$ cat src/rtl/ex_mem_stage_if.sv
// Execute -> memory stage bundle: execute beat in, skid-buffer head out, fetch redirect.
// master: the execute/memory side driving beats and out_ready (and flush).
// slave : ex_mem_stage, accepting beats and presenting head entry + redirect/trap pulses.
interface ex_mem_stage_if #(
  parameter int XLEN = 32,
  parameter int RA_W = 5
);
  logic            flush;
  // execute beat
  logic            in_valid;
  logic            in_ready;
  logic [XLEN-1:0] alu_out;
  logic            alu_zero;
  logic [XLEN-1:0] pc;
  logic [XLEN-1:0] imm;
  logic [XLEN-1:0] store_data;
  logic [RA_W-1:0] rd_addr;
  logic            is_branch;
  logic            is_jal;
  logic            is_jalr;
  logic [2:0]      funct3;
  logic            mem_read;
  logic            mem_write;
  logic            reg_write;
  // head entry toward memory stage
  logic            out_valid;
  logic            out_ready;
  logic [XLEN-1:0] out_result;
  logic [XLEN-1:0] out_store_data;
  logic [RA_W-1:0] out_rd_addr;
  logic [2:0]      out_funct3;
  logic            out_mem_read;
  logic            out_mem_write;
  logic            out_reg_write;
  // control-flow side channel to fetch
  logic            redirect_valid;
  logic [XLEN-1:0] redirect_pc;
  logic            trap_valid;

  modport master (
    output flush, in_valid, alu_out, alu_zero, pc, imm, store_data, rd_addr,
           is_branch, is_jal, is_jalr, funct3, mem_read, mem_write, reg_write,
           out_ready,
    input  in_ready, out_valid, out_result, out_store_data, out_rd_addr, out_funct3,
           out_mem_read, out_mem_write, out_reg_write, redirect_valid, redirect_pc,
           trap_valid
  );

  modport slave (
    input  flush, in_valid, alu_out, alu_zero, pc, imm, store_data, rd_addr,
           is_branch, is_jal, is_jalr, funct3, mem_read, mem_write, reg_write,
           out_ready,
    output in_ready, out_valid, out_result, out_store_data, out_rd_addr, out_funct3,
           out_mem_read, out_mem_write, out_reg_write, redirect_valid, redirect_pc,
           trap_valid
  );
endinterface

$ cat src/rtl/ex_mem_stage.sv
// Branch/jump resolution + writeback select feeding a 2-entry skid buffer to the memory stage.
// Latency: accepted beat -> out_valid 1 cycle; taken beat -> redirect_valid/trap_valid 1 cycle later.
// Backpressure: in_ready = entries < 2 (no same-cycle bypass when FULL); beats during redirect are dropped.
//
// Ports: clk, rst (synchronous, active-high) and bus (ex_mem_stage_if.slave) carrying flush,
// the execute beat (in_valid/in_ready + fields), the head entry (out_valid/out_ready + out_*),
// and redirect_valid/redirect_pc/trap_valid toward fetch.
// Option EX_MISALIGN_TRAP_EN: a taken target with [1:0]!=0 raises trap_valid instead of redirect,
// the entry is still enqueued with reg_write cleared. Without it, target[1:0] is forced to 00.
module ex_mem_stage #(
  parameter int XLEN = 32,
  parameter int RA_W = 5
) (
  input logic          clk,
  input logic          rst,
  ex_mem_stage_if.slave bus
);

  typedef struct packed {
    logic [XLEN-1:0] result;
    logic [XLEN-1:0] store_data;
    logic [RA_W-1:0] rd_addr;
    logic [2:0]      funct3;
    logic            mem_read;
    logic            mem_write;
    logic            reg_write;
  } ent_t;

  typedef enum logic [1:0] {
    EMPTY = 2'd0,
    ONE   = 2'd1,
    FULL  = 2'd2
  } state_t;

  state_t          state;
  ent_t            head;
  ent_t            tail;
  ent_t            new_ent;
  logic            redir_q;
  logic            trap_q;
  logic [XLEN-1:0] redir_pc_q;

  logic            accept;
  logic            pop;
  logic            br_cond;
  logic            taken;
  logic [XLEN-1:0] raw_target;
  logic [XLEN-1:0] redir_target;
  logic            redir_go;
  logic            trap_go;
  logic            kill_wb;

  // Handshake. A beat arriving while a redirect is being signalled is from the wrong path.
  assign bus.in_ready = (state != FULL);
  assign bus.out_valid = (state != EMPTY);
  assign accept = bus.in_valid & bus.in_ready & ~redir_q & ~bus.flush;
  assign pop    = bus.out_valid & bus.out_ready;

  // Branch condition: signed/unsigned less-than comes from the ALU compare bit in alu_out[0].
  always_comb begin
    br_cond = 1'b0;
    case (bus.funct3)
      3'b000:         br_cond = bus.alu_zero;
      3'b001:         br_cond = ~bus.alu_zero;
      3'b100, 3'b110: br_cond = bus.alu_out[0];
      3'b101, 3'b111: br_cond = ~bus.alu_out[0];
      default:        br_cond = 1'b0;
    endcase
  end

  assign taken      = bus.is_jal | bus.is_jalr | (bus.is_branch & br_cond);
  assign raw_target = bus.is_jalr ? (bus.alu_out & ~XLEN'(1)) : (bus.pc + bus.imm);

`ifdef EX_MISALIGN_TRAP_EN
  logic misalign;
  assign misalign     = |raw_target[1:0];
  assign redir_target = raw_target;
  assign redir_go     = accept & taken & ~misalign;
  assign trap_go      = accept & taken & misalign;
  assign kill_wb      = bus.is_branch | (taken & misalign);
`else
  assign redir_target = raw_target & ~XLEN'(3);
  assign redir_go     = accept & taken;
  assign trap_go      = 1'b0;
  assign kill_wb      = bus.is_branch;
`endif

  // Link value for jumps, ALU result (arith value or memory address) otherwise.
  always_comb begin
    new_ent            = '0;
    new_ent.result     = (bus.is_jal | bus.is_jalr) ? (bus.pc + XLEN'(4)) : bus.alu_out;
    new_ent.store_data = bus.store_data;
    new_ent.rd_addr    = bus.rd_addr;
    new_ent.funct3     = bus.funct3;
    new_ent.mem_read   = bus.mem_read;
    new_ent.mem_write  = bus.mem_write;
    new_ent.reg_write  = bus.reg_write & ~kill_wb;
  end

  always_ff @(posedge clk) begin
    if (rst) begin
      state      <= EMPTY;
      head       <= '0;
      tail       <= '0;
      redir_q    <= 1'b0;
      trap_q     <= 1'b0;
      redir_pc_q <= '0;
    end else if (bus.flush) begin
      // Data registers keep stale contents; out_valid is what qualifies them.
      state   <= EMPTY;
      redir_q <= 1'b0;
      trap_q  <= 1'b0;
    end else begin
      redir_q <= redir_go;
      trap_q  <= trap_go;
      if (redir_go | trap_go) redir_pc_q <= redir_target;

      case (state)
        EMPTY: begin
          if (accept) begin
            head  <= new_ent;
            state <= ONE;
          end
        end
        ONE: begin
          if (accept & pop) begin
            head <= new_ent;
          end else if (accept) begin
            tail  <= new_ent;
            state <= FULL;
          end else if (pop) begin
            state <= EMPTY;
          end
        end
        FULL: begin
          // in_ready is low here, so only a pop can happen.
          if (pop) begin
            head  <= tail;
            state <= ONE;
          end
        end
        default: state <= EMPTY;
      endcase
    end
  end

  assign bus.out_result     = head.result;
  assign bus.out_store_data = head.store_data;
  assign bus.out_rd_addr    = head.rd_addr;
  assign bus.out_funct3     = head.funct3;
  assign bus.out_mem_read   = head.mem_read;
  assign bus.out_mem_write  = head.mem_write;
  assign bus.out_reg_write  = head.reg_write;
  assign bus.redirect_valid = redir_q;
  assign bus.redirect_pc    = redir_pc_q;
  assign bus.trap_valid     = trap_q;

endmodule

$ cat src/flat_wrapper.sv
// flat-port wrapper written by rule: the top's interface ports become plain ports
module ex_mem_stage_flat 
#(
  parameter int XLEN = 32,
  parameter int RA_W = 5
)
  (clk, rst, bus_flush, bus_in_valid, bus_alu_out, bus_alu_zero, bus_pc, bus_imm, bus_store_data, bus_rd_addr, bus_is_branch, bus_is_jal, bus_is_jalr, bus_funct3, bus_mem_read, bus_mem_write, bus_reg_write, bus_out_ready, bus_in_ready, bus_out_valid, bus_out_result, bus_out_store_data, bus_out_rd_addr, bus_out_funct3, bus_out_mem_read, bus_out_mem_write, bus_out_reg_write, bus_redirect_valid, bus_redirect_pc, bus_trap_valid);
  ex_mem_stage_if #(.XLEN(XLEN), .RA_W(RA_W)) bus_i ();
  input logic clk;
  input logic rst;
  input wire logic [$bits(bus_i.flush)-1:0] bus_flush;
  input wire logic [$bits(bus_i.in_valid)-1:0] bus_in_valid;
  input wire logic [$bits(bus_i.alu_out)-1:0] bus_alu_out;
  input wire logic [$bits(bus_i.alu_zero)-1:0] bus_alu_zero;
  input wire logic [$bits(bus_i.pc)-1:0] bus_pc;
  input wire logic [$bits(bus_i.imm)-1:0] bus_imm;
  input wire logic [$bits(bus_i.store_data)-1:0] bus_store_data;
  input wire logic [$bits(bus_i.rd_addr)-1:0] bus_rd_addr;
  input wire logic [$bits(bus_i.is_branch)-1:0] bus_is_branch;
  input wire logic [$bits(bus_i.is_jal)-1:0] bus_is_jal;
  input wire logic [$bits(bus_i.is_jalr)-1:0] bus_is_jalr;
  input wire logic [$bits(bus_i.funct3)-1:0] bus_funct3;
  input wire logic [$bits(bus_i.mem_read)-1:0] bus_mem_read;
  input wire logic [$bits(bus_i.mem_write)-1:0] bus_mem_write;
  input wire logic [$bits(bus_i.reg_write)-1:0] bus_reg_write;
  input wire logic [$bits(bus_i.out_ready)-1:0] bus_out_ready;
  output wire logic [$bits(bus_i.in_ready)-1:0] bus_in_ready;
  output wire logic [$bits(bus_i.out_valid)-1:0] bus_out_valid;
  output wire logic [$bits(bus_i.out_result)-1:0] bus_out_result;
  output wire logic [$bits(bus_i.out_store_data)-1:0] bus_out_store_data;
  output wire logic [$bits(bus_i.out_rd_addr)-1:0] bus_out_rd_addr;
  output wire logic [$bits(bus_i.out_funct3)-1:0] bus_out_funct3;
  output wire logic [$bits(bus_i.out_mem_read)-1:0] bus_out_mem_read;
  output wire logic [$bits(bus_i.out_mem_write)-1:0] bus_out_mem_write;
  output wire logic [$bits(bus_i.out_reg_write)-1:0] bus_out_reg_write;
  output wire logic [$bits(bus_i.redirect_valid)-1:0] bus_redirect_valid;
  output wire logic [$bits(bus_i.redirect_pc)-1:0] bus_redirect_pc;
  output wire logic [$bits(bus_i.trap_valid)-1:0] bus_trap_valid;
  assign bus_i.flush = bus_flush;
  assign bus_i.in_valid = bus_in_valid;
  assign bus_i.alu_out = bus_alu_out;
  assign bus_i.alu_zero = bus_alu_zero;
  assign bus_i.pc = bus_pc;
  assign bus_i.imm = bus_imm;
  assign bus_i.store_data = bus_store_data;
  assign bus_i.rd_addr = bus_rd_addr;
  assign bus_i.is_branch = bus_is_branch;
  assign bus_i.is_jal = bus_is_jal;
  assign bus_i.is_jalr = bus_is_jalr;
  assign bus_i.funct3 = bus_funct3;
  assign bus_i.mem_read = bus_mem_read;
  assign bus_i.mem_write = bus_mem_write;
  assign bus_i.reg_write = bus_reg_write;
  assign bus_i.out_ready = bus_out_ready;
  assign bus_in_ready = bus_i.in_ready;
  assign bus_out_valid = bus_i.out_valid;
  assign bus_out_result = bus_i.out_result;
  assign bus_out_store_data = bus_i.out_store_data;
  assign bus_out_rd_addr = bus_i.out_rd_addr;
  assign bus_out_funct3 = bus_i.out_funct3;
  assign bus_out_mem_read = bus_i.out_mem_read;
  assign bus_out_mem_write = bus_i.out_mem_write;
  assign bus_out_reg_write = bus_i.out_reg_write;
  assign bus_redirect_valid = bus_i.redirect_valid;
  assign bus_redirect_pc = bus_i.redirect_pc;
  assign bus_trap_valid = bus_i.trap_valid;
  ex_mem_stage #(.XLEN(XLEN), .RA_W(RA_W)) u_core (.clk(clk), .rst(rst), .bus(bus_i));
endmodule
$ cat config.mk
export PLATFORM = ihp-sg13g2
export DESIGN_NAME = ex_mem_stage_flat
export DESIGN_NICKNAME = d
export VERILOG_FILES = /design/src/rtl/ex_mem_stage_if.sv /design/src/rtl/ex_mem_stage.sv /design/src/flat_wrapper.sv
export SDC_FILE = /design/constraint.sdc
export NUM_CORES = 1
export LEC_CHECK = 0
export BUFFER_PORTS_ARGS = -buffer_cell sg13g2_buf_2
export CORE_MARGIN = 22
export CORE_UTILIZATION = 51
export CTS_CLUSTER_SIZE = 8
export DETAILED_ROUTE_END_ITERATION = 12
export PLACE_DENSITY = 0.78
export SYNTH_ARGS = -nofsm -noshare
export SYNTH_HDL_FRONTEND = slang
export SYNTH_SLANG_ARGS = --single-unit
$ cat constraint.sdc
create_clock -name clk -period 1.95 [get_ports clk]
set_input_delay 0.39 -clock clk [delete_from_list [all_inputs] [get_ports clk]]
set_output_delay 0.39 -clock clk [all_outputs]
set_load 0.02 [all_outputs]
After elaboration in Yosys (flattened, before gate mapping)
Cells that the tools add are included.
{ "word_totals": {"inputBits": 148, "out_inout_bits": 111, "elab_cells": 72, "reg_bits": 183} }
{ "op_classes": {"bitwise_logic": 16, "n_addsub": 2, "reduce_logical": 11, "n_eq_ne": 13, "muxes": 13} }
{ "op_table": {"columns": ["cell", "n"], "rows": [
  ["2-to-1 mux 75 bit", 3],
  ["one-hot mux 75 bit (3 select lines)", 1],
  ["2-to-1 mux 32 bit", 2],
  ["adder 32 x 3 -> 32 bit, second input constant", 1],
  ["adder 32 bit", 1],
  ["== test 3 bit, second input constant", 4],
  ["2-to-1 mux 2 bit", 5],
  ["bitwise AND 1 bit", 8],
  ["AND reduction 4 bit", 2],
  ["inequality test 2 x 1 -> 1 bit, second input constant", 3],
  ["NOT 1 bit", 6],
  ["one-hot mux 2 bit (3 select lines)", 1],
  ["OR reduction 2 bit", 3],
  ["AND reduction 5 bit", 1],
  ["inequality test 2 bit, second input constant", 2],
  ["one-hot mux 1 bit (4 select lines)", 1],
  ["== test 3 x 1 -> 1 bit, second input constant", 1],
  ["zero test 3 bit", 1],
  ["inequality test 3 x 1 -> 1 bit, second input constant", 1],
  ["nonzero test 3 bit", 1],
  ["== test 2 x 1 -> 1 bit, second input constant", 1],
  ["== test 2 bit, second input constant", 1],
  ["zero test 2 bit", 1],
  ["OR 1 bit", 2],
  ["2 further kinds", 2]
]} }

Depth between registers and ports, before layout
Gate-level depths: netlist of run 1.
{ "logic_depth": {"word_depth": 7, "ltp_mapped": 12, "ltp_nobuf": 10} }

Worst setup path after synthesis of run 1
No wires, ideal clock.
{ "synth_path": {"path_kind": "in2reg", "start": "input bus_pc[2]", "end": "register u_core.redir_pc_q[21] (netlist: u_core.bus.redirect_pc[21])", "setup_slack_ns": 0.003, "n_path_buf": 4, "setup_time_ns": 0.127, "required_time_ns": 1.823, "stages": 12, "arrival_ns": 1.820, "path_cell_list": "buf_2 or2_1 a221oi_1 buf_4 nor4_1 or4_1 buf_2 a21o_1 buf_2 a221oi_1 mux2_1 o21ai_1"} }
{ "synth_between": {"elab_chain_cells": 2} }
{ "synth_rtl": {"columns": ["item", "line_no", "text"], "rows": [
  ["start, declared", "flat_wrapper.sv:15", "input wire logic [$bits(bus_i.pc)-1:0] bus_pc;"],
  ["adder 32 bit", "ex_mem_stage.sv:72", "assign raw_target = bus.is_jalr ? (bus.alu_out & ~XLEN'(1)) : (bus.pc + bus.imm);"],
  ["2-to-1 mux 32 bit", "ex_mem_stage.sv:72", null],
  ["end signal, assigned", "ex_mem_stage.sv:116", "if (redir_go | trap_go) redir_pc_q <= redir_target;"],
  ["end, declared", "ex_mem_stage.sv:41", "logic [XLEN-1:0] redir_pc_q;"]
]} }
Every way passes these cells.
A chain may end at the register's enable or synchronous reset.

Worst setup path in the final report of run 1
{ "layout_path": {"start": "input bus_pc[8]", "end": "register u_core.redir_pc_q[25] (netlist: u_core.bus.redirect_pc[25])"} }
Same word-level chain as after synthesis.

==> flow_summary.html, run 1 <==
<table>
<tr><th>Metric</th><th>Value</th></tr>
<tr><th colspan="2">CTS</th></tr>
<tr><td>Sink Count</td><td>183</td></tr>
<tr><td>Clock-pin slew of the registers on the worst-case setup and hold paths</td><td>30 ps</td></tr>
<tr><td>Longest Clk Path Bufs</td><td>3</td></tr>
<tr><td># resized after CTS</td><td>0</td></tr>
<tr><td>Number of buffers created by CTS</td><td>49</td></tr>
<tr><td>CTS tree</td><td>done</td></tr>
<tr><td>Root buffer cell</td><td>sg13g2_buf_8</td></tr>
<tr><td>Post-cts hold buffer count</td><td>0</td></tr>
<tr><td>Post-CTS Setup Inserts</td><td>0</td></tr>
<tr><td>H-tree levels</td><td>5</td></tr>
<tr><td>Clock insertion delay at the later pin of the skew report</td><td>370 ps</td></tr>
<tr><th colspan="2">Power</th></tr>
<tr><td>Switching component of the power</td><td>1.98 mW</td></tr>
<tr><td>Switching share of total power</td><td>19.6%</td></tr>
<tr><td>Int Power</td><td>8.12 mW</td></tr>
<tr><td>Logic pwr share</td><td>11.4%</td></tr>
<tr><td>P per Cell Area</td><td>373 nW/um2</td></tr>
<tr><td>Peak supply drop</td><td>8.74 mV</td></tr>
<tr><td>Sequential group share of total power</td><td>52.2%</td></tr>
<tr><td>Clock share of power</td><td>36.4%</td></tr>
<tr><td>Standby leakage power</td><td>1050 nW</td></tr>
<tr><th colspan="2">Worst hold path</th></tr>
<tr><td>Hold Path Stages</td><td>2</td></tr>
<tr><td>Critical hold path startpoint</td><td>bus_flush</td></tr>
<tr><td>Min-Delay Path Class</td><td>input port to flop</td></tr>
<tr><td>Sink of the worst hold path</td><td>u_core.state[1]</td></tr>
<tr><th colspan="2">Finish</th></tr>
<tr><td>Non-filler cells in the finished layout</td><td>2,149</td></tr>
<tr><td>Diode count</td><td>0</td></tr>
<tr><td>Syn-to-layout area delta</td><td>26.5%</td></tr>
<tr><td>Proportion of layout cells with a drive suffix above 1</td><td>16.1%</td></tr>
<tr><td>Number of nets in the final layout</td><td>2,290</td></tr>
<tr><th colspan="2">Drt</th></tr>
<tr><td>Number of remaining DRC errors</td><td>0</td></tr>
<tr><td>Vias per cell</td><td>5.74</td></tr>
<tr><td>Total length of routed wires</td><td>53.7 mm</td></tr>
<tr><td>Number of routed nets with antenna violations</td><td>0</td></tr>
<tr><td>Total via count after detailed routing</td><td>12,300</td></tr>
<tr><td>Average detailed-routed wire length per instance</td><td>25.0 um</td></tr>
<tr><td>Initial drt markers</td><td>761</td></tr>
<tr><td>Drt pass-1 iters</td><td>7</td></tr>
<tr><th colspan="2">Run status</th></tr>
<tr><td>Outcome</td><td>finished, violations left</td></tr>
<tr><td>Violations in the final reports</td><td>fanout limit</td></tr>
<tr><th colspan="2">Die</th></tr>
<tr><td>Area of the placeable core</td><td>41,700 um2</td></tr>
<tr><td>DIE AREA</td><td>62,000 um2</td></tr>
<tr><td>Vert. Die Dim</td><td>249 um</td></tr>
<tr><td>Initial standard-cell utilization of the core</td><td>51.3%</td></tr>
<tr><td>Ports placed on the boundary</td><td>259</td></tr>
<tr><td># rows</td><td>54</td></tr>
<tr><td>Number of tap cells inserted</td><td>0</td></tr>
<tr><td>Die span in x</td><td>249 um</td></tr>
<tr><th colspan="2">Worst setup path</th></tr>
<tr><td>Worst-case register-to-register setup slack</td><td>330 ps</td></tr>
<tr><td>Critical path capture point type</td><td>flop</td></tr>
<tr><td>Critical path class</td><td>input port to flop</td></tr>
<tr><td>Timing startpoint of the critical path</td><td>bus_pc[8]</td></tr>
<tr><td>Maximum fanout encountered on the critical timing path</td><td>4</td></tr>
<tr><td>Required time of the worst setup path</td><td>2190 ps</td></tr>
<tr><td>Startpoint types</td><td>input port</td></tr>
<tr><td>Start of the worst register-to-register path</td><td>u_core.state[1]</td></tr>
<tr><td>Length in cells of the worst reg-to-reg path</td><td>10</td></tr>
<tr><td>Critical register-to-register path endpoint</td><td>u_core.bus.redirect_pc[11]</td></tr>
<tr><td>Arrival time reported for the critical path endpoint</td><td>1960 ps</td></tr>
<tr><th colspan="2">Timing</th></tr>
<tr><td>Actual transition at the worst max-transition pin</td><td>322 ps</td></tr>
<tr><td>Final count of negative-setup-slack endpoints</td><td>0</td></tr>
<tr><td>Number of slew-limit violations in the final report</td><td>0</td></tr>
<tr><td>Worst setup skew after layout</td><td>8.11 ps</td></tr>
<tr><td>Fmax achieved</td><td>581 MHz</td></tr>
<tr><td>RSZ-0062 raised after global routing</td><td>no</td></tr>
<tr><td>Relative slew margins</td><td>87.2%</td></tr>
<tr><td>Post-layout min period</td><td>1720 ps</td></tr>
<tr><td>Final hold viol count</td><td>0</td></tr>
<tr><td>Pins over their fanout limit</td><td>1</td></tr>
<tr><td>Setup TNS</td><td>0 ps</td></tr>
<tr><td>Final worst-path cycle share</td><td>88.3%</td></tr>
<tr><th colspan="2">Global route</th></tr>
<tr><td>Pin count of the biggest net entering global routing</td><td>17</td></tr>
<tr><td>Vias in the first global route</td><td>12,200</td></tr>
<tr><td>Global-route usage over all layers</td><td>11.3%</td></tr>
<tr><td>Number of antenna violations at the first check in global routing</td><td>0</td></tr>
<tr><td>Total congestion overflow after global routing</td><td>0</td></tr>
<tr><td>Wire length of the first global-routing pass</td><td>82.2 mm</td></tr>
<tr><th colspan="2">Synthesis</th></tr>
<tr><td>Dominant combinational cell family by area after synthesis</td><td>simple AND/OR/NAND/NOR gates</td></tr>
<tr><td>Post-Syn Area</td><td>21,400 um2</td></tr>
<tr><td>Yosys reg bits</td><td>183</td></tr>
<tr><td>Primary flip-flop cell chosen by synthesis mapping</td><td>sg13g2_dfrbpq_1</td></tr>
<tr><td>Mux cell area share after synthesis</td><td>0.932%</td></tr>
<tr><td>Dominant cell by count in the synthesized netlist</td><td>sg13g2_nand2_1</td></tr>
<tr><td>Fraction of synthesized cell area in xor and xnor cells</td><td>5.15%</td></tr>
<tr><td>Yosys top cell by area</td><td>sg13g2_dfrbpq_1</td></tr>
<tr><td>Cell variety after synth</td><td>40</td></tr>
<tr><td>Top cells by area in the synthesized netlist</td><td>sg13g2_dfrbpq_1, sg13g2_nand2_1, sg13g2_a21oi_1</td></tr>
<tr><td>Post-synth top cells</td><td>sg13g2_nand2_1, sg13g2_a21oi_1, sg13g2_dfrbpq_1</td></tr>
<tr><td>Synthesized instance count</td><td>1,568</td></tr>
<tr><td>Area fraction in compound gates after synthesis</td><td>18.7%</td></tr>
<tr><td>Number of warnings reported in the yosys synthesis log</td><td>1</td></tr>
<tr><td>Fraction of the yosys area taken by sequential cells</td><td>41.9%</td></tr>
<tr><td>Average size of a mapped cell</td><td>13.7 um2</td></tr>
<tr><td>Share of synthesized cell area in and, or, nand and nor gates</td><td>26.1%</td></tr>
<tr><td>Area share of the largest cell type after synthesis</td><td>41.9%</td></tr>
<tr><th colspan="2">Place</th></tr>
<tr><td>Number of placed instances with taps included</td><td>2,091</td></tr>
<tr><td>Routability cong.</td><td>0.584</td></tr>
<tr><td>HPWL after detailed placement</td><td>44.2 mm</td></tr>
<tr><td># port buffers</td><td>255</td></tr>
<tr><th colspan="2">Run</th></tr>
<tr><td>Max Cap Violations</td><td>0</td></tr>
</table>
-- worst max-delay path, cell delays in order --
cell	delay, ps
sg13g2_buf_2	70
sg13g2_a21oi_2	70
sg13g2_o21ai_1	70
sg13g2_a221oi_1	240
sg13g2_and4_2	240
sg13g2_a221oi_1	70
sg13g2_buf_4	120
sg13g2_a221oi_1	290
sg13g2_mux2_1	230
sg13g2_o21ai_1	100
sg13g2_o21ai_1	70
-- cell usage in the layout (no fill, tap or decap), types with 20 or more instances in the layout --
cell,n
sg13g2_o21ai_1,110
sg13g2_nand3_1,32
sg13g2_nor2_1,161
sg13g2_buf_8,35
sg13g2_xnor2_1,47
sg13g2_inv_1,49
sg13g2_nor3_1,47
sg13g2_xor2_1,29
sg13g2_dfrbpq_1,183
sg13g2_tiehi,183
sg13g2_and2_1,34
sg13g2_a21oi_1,254
sg13g2_a221oi_1,20
sg13g2_buf_2,279
sg13g2_buf_1,200
sg13g2_nand2_1,332
-- layout make-up --
cell class,count,area (um2)
clock buffers,49,1500
fillers,2227,14700
multi-input cells,1195,10900
flip-flops and latches,183,8960
inverters,41,225
tie cells,186,1350
repair buffers,486,4100
clock inverters,9,49.0
-- sequential cells by signal, summed over array words and instances, names as in the netlist --
name / cells
u_core.bus.out_funct3: 3
u_core.state: 2
u_core.bus.out_result: 32
u_core.bus.out_store_data: 32
u_core.bus.out_rd_addr: 5
u_core.bus.redirect_valid: 1
u_core.bus.redirect_pc: 30
u_core.tail: 75
u_core.bus.out_reg_write: 1
u_core.bus.out_mem_write: 1
u_core.bus.out_mem_read: 1
-- worst max path at each step --
stage | endpoint | slack, ps | cells after the start
after floorplan | u_core.bus.redirect_pc[21] | 3 | 12
after global placement | u_core.bus.redirect_pc[29] | -30 | 12
after detailed placement | u_core.bus.redirect_pc[25] | -130 | 11
after CTS | u_core.bus.redirect_pc[25] | 280 | 11
after global routing | u_core.bus.redirect_pc[11] | 130 | 10
final | u_core.bus.redirect_pc[25] | 230 | 11
-- through the flow --
stage | instance area (um2) | total power, mW | utilization, % | setup WS [ps] | hold WS [ps]
floorplan | 22700 | 6.02 | - | 2.69 | 271
global placement | 25500 | 6.42 | 61.2 | -33.8 | 274
detailed placement | 25500 | 6.45 | 61.2 | -127 | 280
CTS | 27100 | 10.1 | 64.9 | 276 | 140
global route | 27100 | 10.4 | 64.9 | 126 | 137
finish | 27100 | 10.1 | 64.9 | 228 | 174
-- cell families (layout without fill, tap and decap cells) --
kind of cell / Yosys count / in the layout
buffers and inverters: 188 / 585
AO/OA/AOI/OAI: 418 / 418
AND/OR/NAND/NOR: 690 / 690
XOR/XNOR: 76 / 76
flip-flops: 183 / 183
other: 2 / 186
multiplexers: 11 / 11
-- power by group through the flow --
stage               sequential (mW)  combinational, mW  clock [mW]
floorplan                      5.36              0.657           0
global placement               5.32               1.10           0
detailed placement             5.32               1.13           0
CTS                            5.27               1.14        3.71
global route                   5.28               1.27        3.89
finish                         5.27               1.15        3.67
-- layer usage --
metal | routed length, um | GRT usage (%) | vias up
Metal1 | - | - | 6378
Metal2 | 27400 | 28.2 | 5581
Metal3 | 24000 | 17.7 | 375
Metal4 | 2270 | 0.404 | 0
Metal5 | 0 | 0 | -
(Power assumes the default switching activity.)
==> run 2, diff against run 1 <==
Settings changed: PLACE_DENSITY 0.78 to 0.84.
==> run 2 against run 1 <==
Compared with the run above:
- clock power about the same
- register-to-register slack got worse by 50 ps
- first-iteration DRC count increased by 2.0%
- die area unchanged
- non-clock buffer count decreased by 2
- the run still ends with fanout limit unresolved
==> flow_summary.html, run 2 (synthesized netlist as in run 1, its figures left out) <==
<table>
<tr><th>Metric</th><th>Value</th></tr>
<tr><th colspan="2">Run status</th></tr>
<tr><td>Outcome</td><td>finished, violations left</td></tr>
<tr><td>Violations in the final reports</td><td>fanout limit</td></tr>
<tr><th colspan="2">CTS</th></tr>
<tr><td># resized after CTS</td><td>0</td></tr>
<tr><td>Number of buffers created by CTS</td><td>49</td></tr>
<tr><td>CTS tree</td><td>done</td></tr>
<tr><td>Post-CTS Setup Inserts</td><td>0</td></tr>
<tr><td>Longest Clk Path Bufs</td><td>3</td></tr>
<tr><td>Root buffer cell</td><td>sg13g2_buf_8</td></tr>
<tr><td>Post-cts hold buffer count</td><td>0</td></tr>
<tr><td>Sink Count</td><td>183</td></tr>
<tr><td>H-tree levels</td><td>5</td></tr>
<tr><td>Clock-pin slew of the registers on the worst-case setup and hold paths</td><td>30 ps</td></tr>
<tr><td>Clock insertion delay at the later pin of the skew report</td><td>370 ps</td></tr>
<tr><th colspan="2">Global route</th></tr>
<tr><td>Total congestion overflow after global routing</td><td>0</td></tr>
<tr><td>Wire length of the first global-routing pass</td><td>82.1 mm</td></tr>
<tr><td>Pin count of the biggest net entering global routing</td><td>17</td></tr>
<tr><td>Number of antenna violations at the first check in global routing</td><td>0</td></tr>
<tr><td>Global-route usage over all layers</td><td>11.3%</td></tr>
<tr><td>Vias in the first global route</td><td>12,100</td></tr>
<tr><th colspan="2">Worst setup path</th></tr>
<tr><td>Critical path class</td><td>flop to flop</td></tr>
<tr><td>Timing startpoint of the critical path</td><td>u_core.state[1]</td></tr>
<tr><td>Length in cells of the worst reg-to-reg path</td><td>11</td></tr>
<tr><td>Critical path capture point type</td><td>flop</td></tr>
<tr><td>Startpoint types</td><td>flop</td></tr>
<tr><td>Start of the worst register-to-register path</td><td>u_core.state[1]</td></tr>
<tr><td>Arrival time reported for the critical path endpoint</td><td>1920 ps</td></tr>
<tr><td>Required time of the worst setup path</td><td>2190 ps</td></tr>
<tr><td>Maximum fanout encountered on the critical timing path</td><td>7</td></tr>
<tr><th colspan="2">Power</th></tr>
<tr><td>Int Power</td><td>8.12 mW</td></tr>
<tr><td>Sequential group share of total power</td><td>52.3%</td></tr>
<tr><td>Clock share of power</td><td>36.3%</td></tr>
<tr><td>Overall Power</td><td>10.1 mW</td></tr>
<tr><td>Logic pwr share</td><td>11.4%</td></tr>
<tr><td>Peak supply drop</td><td>5.53 mV</td></tr>
<tr><td>P per Cell Area</td><td>373 nW/um2</td></tr>
<tr><td>Switching share of total power</td><td>19.5%</td></tr>
<tr><td>Switching component of the power</td><td>1.97 mW</td></tr>
<tr><td>Standby leakage power</td><td>1060 nW</td></tr>
<tr><th colspan="2">Drt</th></tr>
<tr><td>Wire length on Metal4</td><td>2.79 mm</td></tr>
<tr><td>Initial drt markers</td><td>776</td></tr>
<tr><td>Average detailed-routed wire length per instance</td><td>25.1 um</td></tr>
<tr><td>Total via count after detailed routing</td><td>12,500</td></tr>
<tr><td>Vias per cell</td><td>5.81</td></tr>
<tr><td>Number of remaining DRC errors</td><td>0</td></tr>
<tr><td>DRT Metal2 WL</td><td>27.6 mm</td></tr>
<tr><td>Number of routed nets with antenna violations</td><td>0</td></tr>
<tr><td>Metal3 Wirelength</td><td>23.6 mm</td></tr>
<tr><td>Drt pass-1 iters</td><td>5</td></tr>
<tr><td>Total length of routed wires</td><td>54.0 mm</td></tr>
<tr><th colspan="2">Finish</th></tr>
<tr><td>Number of nets in the final layout</td><td>2,288</td></tr>
<tr><td>Largest Register</td><td>u_core.tail</td></tr>
<tr><td>Syn-to-layout area delta</td><td>26.5%</td></tr>
<tr><td>Most common cell after layout, fill and taps aside</td><td>sg13g2_nand2_1</td></tr>
<tr><td>Filler cell count in the final layout</td><td>2,198</td></tr>
<tr><td>Diode count</td><td>0</td></tr>
<tr><td>Final non-filler cell area</td><td>27,100 um2</td></tr>
<tr><td>Largest register FFs</td><td>75</td></tr>
<tr><td>Highest-count cells in the layout ignoring fill and taps</td><td>sg13g2_nand2_1, sg13g2_buf_2, sg13g2_a21oi_1, sg13g2_buf_1</td></tr>
<tr><td>Proportion of layout cells with a drive suffix above 1</td><td>16.2%</td></tr>
<tr><th colspan="2">Timing</th></tr>
<tr><td>Final count of negative-setup-slack endpoints</td><td>0</td></tr>
<tr><td>Final hold viol count</td><td>0</td></tr>
<tr><td>Relative slew margins</td><td>88.8%</td></tr>
<tr><td>RSZ-0062 raised after global routing</td><td>no</td></tr>
<tr><td>Post-layout min period</td><td>1670 ps</td></tr>
<tr><td>Worst setup skew after layout</td><td>7.47 ps</td></tr>
<tr><td>Number of slew-limit violations in the final report</td><td>0</td></tr>
<tr><td>Pins over their fanout limit</td><td>1</td></tr>
<tr><td>Setup TNS</td><td>0 ps</td></tr>
<tr><td>Fmax achieved</td><td>598 MHz</td></tr>
<tr><td>Actual transition at the worst max-transition pin</td><td>281 ps</td></tr>
<tr><td>Final worst-path cycle share</td><td>85.7%</td></tr>
<tr><th colspan="2">Die</th></tr>
<tr><td># rows</td><td>54</td></tr>
<tr><td>Vert. Die Dim</td><td>249 um</td></tr>
<tr><td>DIE AREA</td><td>62,000 um2</td></tr>
<tr><td>Number of tap cells inserted</td><td>0</td></tr>
<tr><td>Area of the placeable core</td><td>41,700 um2</td></tr>
<tr><td>Ports placed on the boundary</td><td>259</td></tr>
<tr><td>Die span in x</td><td>249 um</td></tr>
<tr><td>Initial standard-cell utilization of the core</td><td>51.3%</td></tr>
<tr><th colspan="2">Worst hold path</th></tr>
<tr><td>Hold Path Stages</td><td>2</td></tr>
<tr><td>Critical hold path startpoint</td><td>bus_flush</td></tr>
<tr><td>Min-Delay Path Class</td><td>input port to flop</td></tr>
<tr><th colspan="2">Place</th></tr>
<tr><td>Routability cong.</td><td>0.581</td></tr>
<tr><td>HPWL after detailed placement</td><td>44.2 mm</td></tr>
<tr><td># port buffers</td><td>255</td></tr>
<tr><td>Dpl cell area</td><td>25,500 um2</td></tr>
<tr><th colspan="2">Run</th></tr>
<tr><td>Max Cap Violations</td><td>0</td></tr>
</table>
-- run 2: stage by stage --
step	setup WS, ps	std cells	hold slack [ps]	util, %
3_5_place_dp	-75.1	2089	283	61.2
3_3_place_gp	-59.3	2089	274	61.2
4_1_cts	242	2147	148	64.9
6_report	279	2147	189	64.9
5_1_grt	73.1	2147	143	64.9
2_1_floorplan	2.69	1752	271	-
-- run 2: worst max-delay path, cell delays in order, from the launching register on --
cell and delay [ps]:
sg13g2_dfrbpq_1 190, sg13g2_inv_1 70, sg13g2_nor2_1 90, sg13g2_buf_1 170
sg13g2_buf_1 170, sg13g2_buf_1 180, sg13g2_buf_1 180, sg13g2_buf_1 190
sg13g2_nand2_1 90, sg13g2_a21oi_1 90, sg13g2_a21oi_1 50, sg13g2_nor2_1 70
-- run 2: final timing paths --
kind / to / slack [ps]
worst max-delay path: u_core.bus.out_store_data[24] / 280
worst min-delay path: u_core.state[1] / 190
worst max register to register: u_core.bus.out_store_data[24] / 280
worst min register to register: u_core.bus.redirect_pc[24] / 290
-- run 2: cell type report --
class                   count  area [um2]  area share, %
multi-input cells        1195       10900           40.2
flip-flops and latches    183        8960           33.1
repair buffers            484        4110           15.2
clock buffers              49        1500           5.55
tie cells                 186        1350           4.98
inverters                  41         225          0.831
clock inverters             9        49.0          0.181
-- run 2: metal layers --
layer	part of all wire [%]	track usage [%]
Metal2	51	28.5
Metal3	44	17.3
Metal4	5.2	0.610
Metal5	0.067	0
-- run 2: power groups by stage --
stage / Clock, mW / Combinational (mW) / Sequential (mW)
final: 3.66 / 1.15 / 5.28
after global routing: 3.84 / 1.27 / 5.28
after floorplan: 0 / 0.657 / 5.36
after CTS: 3.68 / 1.14 / 5.28
after global placement: 0 / 1.10 / 5.32
after detailed placement: 0 / 1.13 / 5.32
==> run 3, diff against run 2 <==
Settings changed: PLACE_DENSITY 0.84 to default, PLACE_DENSITY_LB_ADDON from default to 0.05.
==> run 3 against run 2 <==
Compared with the run above:
- hold slack better by 11 ps
- utilization up 1.3 points
- first-iteration DRC count down 11%
- sequential power about the same
- the run still ends with fanout limit unresolved
- via count down 1.6%
- setup slack worse by 130 ps
- non-clock buffer count up 62
- total power up 0.54%
==> flow_summary.html, run 3 (synthesized netlist as in run 1, its figures left out) <==
<table>
<tr><th>Metric</th><th>Value</th></tr>
<tr><th colspan="2">Run status</th></tr>
<tr><td>Outcome</td><td>finished, violations left</td></tr>
<tr><td>Violations in the final reports</td><td>fanout limit</td></tr>
<tr><th colspan="2">CTS</th></tr>
<tr><td>Post-cts hold buffer count</td><td>0</td></tr>
<tr><td>Longest Clk Path Bufs</td><td>3</td></tr>
<tr><td>Clock insertion delay at the later pin of the skew report</td><td>370 ps</td></tr>
<tr><td>CTS tree</td><td>done</td></tr>
<tr><td>Clock-pin slew of the registers on the worst-case setup and hold paths</td><td>30 ps</td></tr>
<tr><td>Number of buffers created by CTS</td><td>49</td></tr>
<tr><td>Root buffer cell</td><td>sg13g2_buf_8</td></tr>
<tr><td>Sink Count</td><td>183</td></tr>
<tr><td>H-tree levels</td><td>5</td></tr>
<tr><th colspan="2">Timing</th></tr>
<tr><td>Final worst-path cycle share</td><td>92.2%</td></tr>
<tr><td>Worst setup skew after layout</td><td>6.10 ps</td></tr>
<tr><td>Actual transition at the worst max-transition pin</td><td>270 ps</td></tr>
<tr><td>Final hold viol count</td><td>0</td></tr>
<tr><td>Final setup slack of the worst path</td><td>153 ps</td></tr>
<tr><td>RSZ-0062 raised after global routing</td><td>no</td></tr>
<tr><td>Relative slew margins</td><td>89.2%</td></tr>
<tr><td>Pins over their fanout limit</td><td>1</td></tr>
<tr><td>Post-layout min period</td><td>1800 ps</td></tr>
<tr><td>Fmax achieved</td><td>556 MHz</td></tr>
<tr><td>Final count of negative-setup-slack endpoints</td><td>0</td></tr>
<tr><td>Number of slew-limit violations in the final report</td><td>0</td></tr>
<tr><th colspan="2">Place</th></tr>
<tr><td>Worst setup timing slack at the placement stage</td><td>-323 ps</td></tr>
<tr><td>HPWL after detailed placement</td><td>44.1 mm</td></tr>
<tr><td>Number of placed instances with taps included</td><td>2,148</td></tr>
<tr><td># port buffers</td><td>255</td></tr>
<tr><td>Routability cong.</td><td>0.560</td></tr>
<tr><th colspan="2">Worst setup path</th></tr>
<tr><td>Critical path class</td><td>input port to flop</td></tr>
<tr><td>Maximum fanout encountered on the critical timing path</td><td>7</td></tr>
<tr><td>Arrival time reported for the critical path endpoint</td><td>2040 ps</td></tr>
<tr><td>Required time of the worst setup path</td><td>2200 ps</td></tr>
<tr><td>Startpoint types</td><td>input port</td></tr>
<tr><td>Critical path capture point type</td><td>flop</td></tr>
<tr><th colspan="2">Drt</th></tr>
<tr><td>Vias per cell</td><td>5.55</td></tr>
<tr><td>Total length of routed wires</td><td>53.3 mm</td></tr>
<tr><td>Total via count after detailed routing</td><td>12,300</td></tr>
<tr><td>Number of remaining DRC errors</td><td>0</td></tr>
<tr><td>Average detailed-routed wire length per instance</td><td>24.1 um</td></tr>
<tr><td>Number of routed nets with antenna violations</td><td>0</td></tr>
<tr><td>Initial drt markers</td><td>694</td></tr>
<tr><td>Drt pass-1 iters</td><td>4</td></tr>
<tr><th colspan="2">Power</th></tr>
<tr><td>Standby leakage power</td><td>1020 nW</td></tr>
<tr><td>Peak supply drop</td><td>34.3 mV</td></tr>
<tr><td>P per Cell Area</td><td>367 nW/um2</td></tr>
<tr><th colspan="2">Global route</th></tr>
<tr><td>Pin count of the biggest net entering global routing</td><td>17</td></tr>
<tr><td>Number of antenna violations at the first check in global routing</td><td>0</td></tr>
<tr><td>Vias in the first global route</td><td>12,500</td></tr>
<tr><td>Global-route usage over all layers</td><td>11.3%</td></tr>
<tr><td>Total congestion overflow after global routing</td><td>0</td></tr>
<tr><td>Wire length of the first global-routing pass</td><td>81.6 mm</td></tr>
<tr><th colspan="2">Die</th></tr>
<tr><td>Vert. Die Dim</td><td>249 um</td></tr>
<tr><td>Number of tap cells inserted</td><td>0</td></tr>
<tr><td>Area of the placeable core</td><td>41,700 um2</td></tr>
<tr><td>Ports placed on the boundary</td><td>259</td></tr>
<tr><td>DIE AREA</td><td>62,000 um2</td></tr>
<tr><td># rows</td><td>54</td></tr>
<tr><td>Initial standard-cell utilization of the core</td><td>51.3%</td></tr>
<tr><td>Die span in x</td><td>249 um</td></tr>
<tr><th colspan="2">Worst hold path</th></tr>
<tr><td>Min-Delay Path Class</td><td>input port to flop</td></tr>
<tr><th colspan="2">Finish</th></tr>
<tr><td>Syn-to-layout area delta</td><td>29.1%</td></tr>
<tr><td>Non-filler cells in the finished layout</td><td>2,209</td></tr>
<tr><td>Diode count</td><td>0</td></tr>
<tr><td>Proportion of layout cells with a drive suffix above 1</td><td>16.7%</td></tr>
<tr><td>Number of nets in the final layout</td><td>2,350</td></tr>
<tr><td>Largest Register</td><td>u_core.tail</td></tr>
<tr><td>Most common cell after layout, fill and taps aside</td><td>sg13g2_nand2_1</td></tr>
<tr><td>Highest-count cells in the layout ignoring fill and taps</td><td>sg13g2_nand2_1, sg13g2_buf_2, sg13g2_a21oi_1, sg13g2_buf_1</td></tr>
<tr><td>Largest register FFs</td><td>75</td></tr>
<tr><th colspan="2">Run</th></tr>
<tr><td>Max Cap Violations</td><td>0</td></tr>
</table>
run 3: cell types whose count changed in the layout (fill, tap and decap cells not counted), sizes merged:
cell  delta
buf     +62
run 3: power by group:
group          total, mW  internal, mW  switching [mW]
sequential          5.28          5.23          0.0483
clock               3.67          2.45            1.22
combinational       1.19         0.475           0.716
run 3: layer usage:
layer,track usage [%],vias to the layer above,wire length (um)
Metal2,27.2,5510,27000
Metal1,-,6493,-
Metal3,18.5,264,24600
Metal5,0,-,26
Metal4,0.298,3,1710
run 3: path summary, 6_finish.rpt:
| check | from | end | slack, ps | depth (start not counted) |
|---|---|---|---|---|
| setup / recovery | bus_pc[1] | u_core.bus.redirect_pc[31] | 150 | 15 |
| hold / removal | bus_store_data[27] | u_core.tail[38] | 200 | 3 |
| setup reg to reg | u_core.state[1] | u_core.bus.out_result[25] | 330 | 10 |
| hold reg to reg | u_core.bus.redirect_pc[28] | u_core.bus.redirect_pc[28] | 280 | 2 |
run 3: per-stage QoR:
stage | total power, mW | utilization (%) | instance area (um2) | setup TNS [ps] | hold slack [ps]
after global placement | 6.47 | 62.4 | 26000 | -4640 | 278
after detailed placement | 6.49 | 62.4 | 26100 | -5420 | 277
after floorplan | 6.02 | - | 22700 | 0 | 271
after CTS | 10.2 | 66.2 | 27600 | 0 | 170
final | 10.1 | 66.2 | 27600 | 0 | 200
after global routing | 10.5 | 66.2 | 27600 | 0 | 166
run 3: critical path, cell delays in order:
cell and delay, ps:
sg13g2_buf_2 60, sg13g2_a22oi_1 80, sg13g2_nor2_2 140, sg13g2_buf_8 110, sg13g2_a221oi_1 80, sg13g2_or3_2 200
sg13g2_a221oi_1 140, sg13g2_buf_2 130, sg13g2_buf_2 110, sg13g2_buf_2 150, sg13g2_nand2_2 70, sg13g2_buf_1 110
sg13g2_nand3_1 50, sg13g2_nand4_1 120, sg13g2_a22oi_1 100
run 3: area by class of cell:
class / instances / area (um2)
clock inverters: 9 / 49.0
inverters: 41 / 225
clock buffers: 49 / 1500
flip-flops and latches: 183 / 8960
tie cells: 186 / 1350
fillers: 2240 / 14100
multi-input cells: 1195 / 10900
repair buffers: 546 / 4660
run 3: repair_timing:
action                                  4_1_cts  5_1_grt
setup buffers                                 0        3
gates resized for setup                       0        1
endpoints found under the setup margin        0       11
